$ cat src/rtl/week_alarm.sv
// Purpose: weekday alarm clock controller fed by the week counter's s/m/h/w outputs.
// Latency: ring and state change on the edge after the cycle in which the match is seen.
// Backpressure: none; strobes are sampled every cycle and requests that do not apply are dropped.
//
// Ports:
//   clk, rst                clock, asynchronous active-low reset
//   s, m, h, w              current time and weekday from the week counter
//   arm                     level enable; 0 forces IDLE
//   set_en/set_h/set_m/set_mask  alarm load strobe and values
//   snooze, stop            one-cycle user requests
//   ring, state             sounding output and controller state
//   alarm_h, alarm_m        stored alarm time
//   snz_used                snoozes consumed in the current alarm event
//   set_err                 one-cycle pulse when a load is rejected
module week_alarm #(
   parameter int RING_SECS  = 60,
   parameter int SNOOZE_MIN = 5,
   parameter int MAX_SNOOZE = 3
) (
   input  logic       clk,
   input  logic       rst,
   input  logic [5:0] s,
   input  logic [5:0] m,
   input  logic [4:0] h,
   input  logic [2:0] w,
   input  logic       arm,
   input  logic       set_en,
   input  logic [4:0] set_h,
   input  logic [5:0] set_m,
   input  logic [7:0] set_mask,
   input  logic       snooze,
   input  logic       stop,
   output logic       ring,
   output logic [1:0] state,
   output logic [4:0] alarm_h,
   output logic [5:0] alarm_m,
   output logic [1:0] snz_used,
   output logic       set_err
);

   typedef enum logic [1:0] {
      IDLE    = 2'b00,
      ARMED   = 2'b01,
      RINGING = 2'b10,
      SNOOZE  = 2'b11
   } state_t;

   localparam logic [7:0]  RING_LOAD = 8'(RING_SECS - 1);
   localparam logic [11:0] SNZ_LOAD  = 12'(SNOOZE_MIN * 60 - 1);
   localparam logic [1:0]  SNZ_MAX   = 2'(MAX_SNOOZE);

   state_t      st;
   logic [7:0]  mask;
   logic [5:0]  s_q;
   logic [7:0]  ring_cnt;
   logic [11:0] snz_cnt;

   logic new_sec;
   logic match;
   logic set_ok;

   // A "second" is any change of s; a counter held in reset (s stuck at 0)
   // therefore never produces a match.
   assign new_sec = (s != s_q);
   assign match   = new_sec && (s == 6'd0) && (m == alarm_m) && (h == alarm_h) && mask[w];
   assign set_ok  = (set_h <= 5'd23) && (set_m <= 6'd59);
   assign state   = st;

   always_ff @(posedge clk or negedge rst) begin
      if (!rst) begin
         st       <= IDLE;
         ring     <= 1'b0;
         alarm_h  <= 5'd0;
         alarm_m  <= 6'd0;
         mask     <= 8'd0;
         snz_used <= 2'd0;
         set_err  <= 1'b0;
         ring_cnt <= 8'd0;
         snz_cnt  <= 12'd0;
         s_q      <= 6'd0;
      end else begin
         s_q     <= s;
         set_err <= 1'b0;

         // Loading is independent of state, so the alarm can be programmed while disarmed.
         if (set_en) begin
            if (set_ok) begin
               alarm_h <= set_h;
               alarm_m <= set_m;
               mask    <= set_mask;
            end else begin
               set_err <= 1'b1;
            end
         end

         if (!arm) begin
            st       <= IDLE;
            ring     <= 1'b0;
            snz_used <= 2'd0;
         end else begin
            case (st)
               IDLE: begin
                  st <= ARMED;
               end

               ARMED: begin
                  // A load in the same cycle outranks the match.
                  if (!set_en && match) begin
                     st       <= RINGING;
                     ring     <= 1'b1;
                     ring_cnt <= RING_LOAD;
                  end
               end

               RINGING: begin
                  if (set_en || stop) begin
                     st       <= ARMED;
                     ring     <= 1'b0;
                     snz_used <= 2'd0;
                  end else if (snooze && (snz_used < SNZ_MAX)) begin
                     st       <= SNOOZE;
                     ring     <= 1'b0;
                     snz_used <= snz_used + 2'd1;
                     snz_cnt  <= SNZ_LOAD;
                  end else if (new_sec) begin
                     // An exhausted snooze request falls through so the ring still times out.
                     if (ring_cnt == 8'd0) begin
                        st       <= ARMED;
                        ring     <= 1'b0;
                        snz_used <= 2'd0;
                     end else begin
                        ring_cnt <= ring_cnt - 8'd1;
                     end
                  end
               end

               SNOOZE: begin
                  if (set_en || stop) begin
                     st       <= ARMED;
                     ring     <= 1'b0;
                     snz_used <= 2'd0;
                  end else if (new_sec) begin
                     if (snz_cnt == 12'd0) begin
                        st       <= RINGING;
                        ring     <= 1'b1;
                        ring_cnt <= RING_LOAD;
                     end else begin
                        snz_cnt <= snz_cnt - 12'd1;
                     end
                  end
               end

               default: begin
                  st <= IDLE;
               end
            endcase
         end
      end
   end

endmodule
$ cat config.mk
export PLATFORM = ihp-sg13g2
export DESIGN_NAME = week_alarm
export DESIGN_NICKNAME = d
export VERILOG_FILES = /design/src/rtl/week_alarm.sv
export SDC_FILE = /design/constraint.sdc
export NUM_CORES = 1
export LEC_CHECK = 0
export BUFFER_PORTS_ARGS = -buffer_cell sg13g2_buf_2
export CAP_MARGIN = 20
export CORE_UTILIZATION = 34
export CTS_BUF_LIST = sg13g2_buf_8
export DETAILED_ROUTE_END_ITERATION = 10
export GPL_ROUTABILITY_DRIVEN = 1
export HOLD_SLACK_MARGIN = 0.05
export PLACE_DENSITY_LB_ADDON = 0.3
export SETUP_SLACK_MARGIN = 0.1
export SLEW_MARGIN = 10
export SYNTH_ARGS = -nofsm -noshare
export SYNTH_HDL_FRONTEND = slang
export SYNTH_SLANG_ARGS = --single-unit
export TNS_END_PERCENT = 100
$ cat constraint.sdc
create_clock -name clk -period 1.9 [get_ports clk]
set_input_delay 0.285 -clock clk [delete_from_list [all_inputs] [get_ports clk]]
set_output_delay 0.285 -clock clk [all_outputs]
set_load 0.03 [all_outputs]
Word level (Yosys, flattened, before mapping)
Cells that the tools add are included.

Register bits: 51. Input bits: 45. Output and inout bits: 17. Word-level logic and storage cells: 108.

Add/sub/neg operators: 3. Magnitude comparators: 4. Equality and inequality tests: 24. Muxes and demuxes: 46. Reduce and logical (&&, ||, !) cells: 21.

Operators by type and width (number): 8-bit 2-to-1 mux (8); 12-bit 2-to-1 mux (5); 2-bit 2-to-1 mux (15); 12-bit one-hot mux with 2 select lines (1); 8-bit one-hot mux with 3 select lines (1); 2-bit inequality test, second input constant (10); 12-bit logical NOT (1); 1-bit 2-to-1 mux (12); 12-bit by 1-bit subtractor with 12-bit output, second input constant (1); 5-bit inequality test, second input constant (2); 10-bit AND reduction (1); 8-bit logical NOT (1); 4-bit inequality test, second input constant (2); 2-bit one-hot mux with 4 select lines (1); 8-bit by 1-bit subtractor with 8-bit output, second input constant (1); 1-bit logical AND (7); 7-bit AND reduction (1); 6-bit == test (1); 6-bit <= comparator, second input constant (1); 6-bit logical NOT (1); 3-bit inequality test, second input constant (2); 6-bit inequality test (1); 6-bit AND reduction (1); 5-bit == test (1); 19 further kinds (20).

Longest topological paths before layout
Depth after elaboration: 9. Mapped depth: 8. Depth with buffers taken out: 6.

Worst setup path before layout
Ideal clock, no wire load.

Path kind: reg2reg. Start point: register alarm_m[4]. End point: register ring_cnt[6]. Setup time: 119 ps. Arrival: 1228 ps. Required time: 1781 ps. Setup slack: 553 ps. Cell stages (with the launch flop): 8. Path buffers: 1. Period minus slack after synthesis: 1347 ps. Path through: dfrbpq_1 -> xnor2_1 -> nand4_1 -> nor4_1 -> nand4_1 -> a21o_1 -> buf_4 -> a21o_1.

Word-level cells in the longest chain between the ends: 7.

RTL lines: start, declared (line 36) `output logic [5:0] alarm_m,`; start signal, assigned (line 89) `alarm_m <= set_m;`; 6-bit == test (line 65) `assign match = new_sec && (s == 6'd0) && (m == alarm_m) && (h == alarm_h) && mask[w];`; 1-bit logical AND (3 in a row) (line 65); 1-bit logical AND (line 108) `if (!set_en && match) begin`; 2-bit inequality test (no line); 10-bit AND reduction (no line); end signal, assigned (line 132) `ring_cnt <= ring_cnt - 8'd1;`; end, declared (line 55) `logic [7:0] ring_cnt;`.

Every way passes these cells. A chain may end at the register's enable or synchronous reset.

Worst setup path after layout
Start point: register snz_cnt[2]. End point: register ring_cnt[6].

Word-level cells in the longest chain between the ends: 3.

RTL lines: start, declared (line 56) `logic [11:0] snz_cnt;`; start signal, assigned (line 148) `snz_cnt <= snz_cnt - 12'd1;`; 12-bit logical NOT (line 143) `if (snz_cnt == 12'd0) begin`; 2-bit inequality test (no line); 10-bit AND reduction (no line).

Every way passes these cells.

==> impl_metrics.xml <==
<?xml version="1.0" encoding="UTF-8"?>
<metrics>
  <group name="timing">
    <metric name="finalHoldViolations" unit="">0</metric>
    <metric name="final.period_utilization" unit="%">75.2</metric>
    <metric name="timing.setup.tns" unit="ns">0</metric>
    <metric name="timing.final.max_slew_violations" unit="">0</metric>
    <metric name="worst_clock_skew" unit="ns">0.00223</metric>
    <metric name="post-route-min-period" unit="ns">1.43</metric>
    <metric name="timing.fmax" unit="MHz">700</metric>
    <metric name="timing_worst_slew_pin_value" unit="ns">0.310</metric>
    <metric name="worst_slew_margin_relative_to_its_limit" unit="%">87.6</metric>
    <metric name="rsz0062_at_grt" unit="">no</metric>
    <metric name="setup-violations-final" unit="">0</metric>
    <metric name="final.hold.worst_slack" unit="ns">0.214</metric>
    <metric name="max_fanout_violation_count" unit="">0</metric>
  </group>
  <group name="floorplanning">
    <metric name="nWellTaps" unit="">0</metric>
    <metric name="placement_rows" unit="">31</metric>
    <metric name="floorplan.io_pins" unit="">62</metric>
    <metric name="die_height" unit="µm">155</metric>
    <metric name="initial_utilization" unit="%">34.9</metric>
    <metric name="die_area" unit="µm²">23900</metric>
    <metric name="die_w" unit="µm">155</metric>
    <metric name="core_region_area" unit="µm²">13900</metric>
  </group>
  <group name="synth">
    <metric name="yosys.cell_types.count" unit="">31</metric>
    <metric name="synth-seq-cells" unit="">51</metric>
    <metric name="ys_seq_area_share" unit="%">51.3</metric>
    <metric name="synth_nets" unit="">314</metric>
    <metric name="synthesis.area_per_instance" unit="µm²">18.1</metric>
    <metric name="synth_ff_type" unit="">dfrbpq_1</metric>
    <metric name="post_synth_inst_count" unit="">269</metric>
    <metric name="mappedNetlistArea" unit="µm²">4870</metric>
    <metric name="warning_count_from_the_yosys_run" unit="">1</metric>
  </group>
  <group name="cells_and_area">
    <metric name="syn_to_final_growth" unit="%">18.0</metric>
    <metric name="finish.cell_count_without_fillers" unit="">357</metric>
    <metric name="num-fill-cells" unit="">855</metric>
    <metric name="diodes" unit="">0</metric>
    <metric name="drive_gt1_share" unit="%">21.6</metric>
    <metric name="finalNetCount" unit="">399</metric>
    <metric name="final_core_occ" unit="%">41.2</metric>
  </group>
  <group name="setup_path">
    <metric name="crit_required" unit="ns">1.96</metric>
    <metric name="critical-path-slowest-cell" unit="">and3_1</metric>
    <metric name="cp_common_cell" unit="">a21o_1</metric>
    <metric name="timing.setup.critical_path_class" unit="">reg2reg</metric>
    <metric name="worst_path_dominant_cell_family" unit="">compound AO/OA/AOI/OAI gates</metric>
    <metric name="worstPathArrival" unit="ns">1.49</metric>
    <metric name="worstPathCellList" unit="">nor4_1, and3_1, a21o_1, o21ai_1, a21o_1, a21o_1</metric>
    <metric name="cp-start-kind" unit="">flip-flop</metric>
    <metric name="timing.reg2reg.setup_slack" unit="ns">0.47</metric>
    <metric name="worst_setup_path_end_kind" unit="">flip-flop</metric>
    <metric name="crit_fanout" unit="">8</metric>
    <metric name="wp_buf_inv" unit="">0</metric>
    <metric name="cp_slowest_stage_delay" unit="ns">0.28</metric>
  </group>
  <group name="power_and_ir_drop">
    <metric name="vdd_ir_drop_max" unit="V">0.00715</metric>
    <metric name="combinationalPowerShare" unit="%">10.8</metric>
    <metric name="p_sw" unit="mW">0.458</metric>
    <metric name="p_per_area" unit="nW/µm²">434</metric>
    <metric name="clkPwrFrac" unit="%">25.3</metric>
    <metric name="power.leakage" unit="nW">544</metric>
    <metric name="power.share.switching" unit="%">18.4</metric>
    <metric name="seq_power_share" unit="%">63.8</metric>
    <metric name="cellInternalPower" unit="mW">2.03</metric>
  </group>
  <group name="run">
    <metric name="maxCapViolCount" unit="">0</metric>
  </group>
  <group name="detailed_routing">
    <metric name="drt-vias-per-instance" unit="">6.11</metric>
    <metric name="routed_wire_length_per_instance" unit="µm">26.3</metric>
    <metric name="num_vias" unit="">2181</metric>
    <metric name="firstDrtPassIters" unit="">4</metric>
    <metric name="detailed_route_wl" unit="µm">9390</metric>
    <metric name="detail-route-antenna-nets" unit="">0</metric>
    <metric name="drtIter0Drc" unit="">93</metric>
    <metric name="detail_route.drc_violations" unit="">0</metric>
  </group>
  <group name="global_route">
    <metric name="grt_overflow" unit="">0</metric>
    <metric name="grt.total_usage" unit="%">5.48</metric>
    <metric name="grt_antenna_before_repair" unit="">0</metric>
    <metric name="first_pass_grt_wire_length" unit="µm">14800</metric>
    <metric name="grt_start_max_net_pins" unit="">9</metric>
    <metric name="first_global_vias" unit="">2423</metric>
  </group>
  <group name="clock_network">
    <metric name="cts_tree" unit="">built</metric>
    <metric name="cts_inserted_buffers" unit="">9</metric>
    <metric name="clock-sinks" unit="">51</metric>
    <metric name="cts_hold_buffers" unit="">0</metric>
    <metric name="clk_latency" unit="ns">0.18</metric>
    <metric name="htree_num_levels" unit="">3</metric>
    <metric name="cts.repair_timing.setup_buffer_count" unit="">0</metric>
    <metric name="cts_resized" unit="">0</metric>
    <metric name="worst_setup_hold_path_clk_slew" unit="ns">0.03</metric>
    <metric name="cts.root.buffer_cell" unit="">buf_8</metric>
    <metric name="clock_tree.buffer_depth" unit="">2</metric>
  </group>
  <group name="place">
    <metric name="dpl.cell_count" unit="">343</metric>
    <metric name="port_buffers" unit="">61</metric>
    <metric name="place_congestion" unit="">0.560</metric>
    <metric name="dp_hpwl" unit="µm">7540</metric>
  </group>
  <group name="min_path">
    <metric name="hold_path.class" unit="">in2reg</metric>
  </group>
  <group name="status">
    <metric name="outcome" unit="">completed</metric>
  </group>
</metrics>
==> kinds of logic after synthesis <==
kind of cell,synth area share (%)
simple gates,17.6
buf+inv,2.65
xor+xnor,5.07
mux,8.99
flops,51.3
compound gates,14.4
==> per-layer routing <==
layer / wire (µm) / up-vias / GRT usage (%)
Metal4: 113 / 0 / 0
Metal3: 4540 / 18 / 9.36
Metal5: 0 / - / 0
Metal2: 4740 / 977 / 12.9
Metal1: - / 1186 / -
==> cell usage after synthesis (all sizes together) (3+ instances only) <==
| master | count | area share, % |
|---|---|---|
| nand3 | 6 | 1.1 |
| xnor2 | 12 | 3.6 |
| mux2 | 22 | 8.2 |
| inv | 12 | 1.3 |
| nand2b | 6 | 1.1 |
| nand4 | 7 | 1.6 |
| a21oi | 17 | 3.2 |
| buf | 7 | 1.3 |
| a21o | 12 | 3.1 |
| nor4 | 9 | 2.7 |
| nor2b | 3 | 0.56 |
| xor2 | 5 | 1.5 |
| nor3 | 8 | 1.5 |
| nand2 | 15 | 2.2 |
| o21ai | 36 | 6.7 |
| and4 | 3 | 0.89 |
| dfrbpq | 51 | 51 |
| a221oi | 3 | 0.89 |
| nor2 | 17 | 2.5 |
| or2 | 8 | 1.6 |
==> final timing paths <==
check / from / cells after the start / end
min in group asynchronous: rst / 1 / mask[5]$_DFFE_PN0P_
min reg2reg: snz_cnt[11]$_DFFE_PN0P_ / 2 / snz_cnt[11]$_DFFE_PN0P_
min: s[5] / 1 / s_q[5]$_DFF_PN0_
max in group asynchronous: rst / 4 / snz_cnt[7]$_DFFE_PN0P_
max reg2reg: snz_cnt[2]$_DFFE_PN0P_ / 6 / ring_cnt[6]$_DFFE_PN0P_
max: snz_cnt[2]$_DFFE_PN0P_ / 6 / ring_cnt[6]$_DFFE_PN0P_
==> sequential cells by signal, summed over array words and instances (netlist names) <==
| signal | flops |
|---|---|
| state | 2 |
| alarm_h | 5 |
| alarm_m | 6 |
| snz_cnt | 12 |
| snz_used | 2 |
| ring_cnt | 8 |
| ring | 1 |
| mask | 8 |
| s_q | 6 |
| set_err | 1 |
==> cells in the final DEF (no fill, tap or decap), types with 8 or more instances in the layout <==
master	n
inv_1	17
a21o_1	12
buf_1	18
o21ai_1	36
a21oi_1	17
buf_2	63
dfrbpq_1	51
nor2_1	17
buf_8	9
nand2_1	15
mux2_1	22
nor3_1	8
xnor2_1	12
==> power groups by stage <==
stage                     clock (mW)  sequential [mW]  combinational (mW)
after floorplan                    0             1.63               0.130
after global placement             0             1.60               0.268
after detailed placement           0             1.60               0.273
after CTS                      0.647             1.59               0.273
after global routing           0.689             1.60               0.294
final                          0.632             1.59               0.270
==> per-stage QoR <==
| stage | cell area, µm² | power [mW] | worst slack, ns |
|---|---|---|---|
| global route | 5740 | 2.58 | 0.351 |
| detailed placement | 5500 | 1.88 | 0.385 |
| finish | 5740 | 2.49 | 0.470 |
| CTS | 5740 | 2.51 | 0.457 |
| floorplan | 4870 | 1.76 | 0.553 |
| global placement | 5500 | 1.87 | 0.393 |
==> layout make-up <==
type | instances | area (µm²) | share of cell area (%)
timing repair buffer | 81 | 702 | 12.2
clock buffer | 9 | 212 | 3.70
clock inverter | 5 | 27.2 | 0.474
sequential | 51 | 2500 | 43.5
inverter | 12 | 65.3 | 1.14
multi-input combinational | 199 | 2240 | 39.0
(Power assumes the default switching activity.)
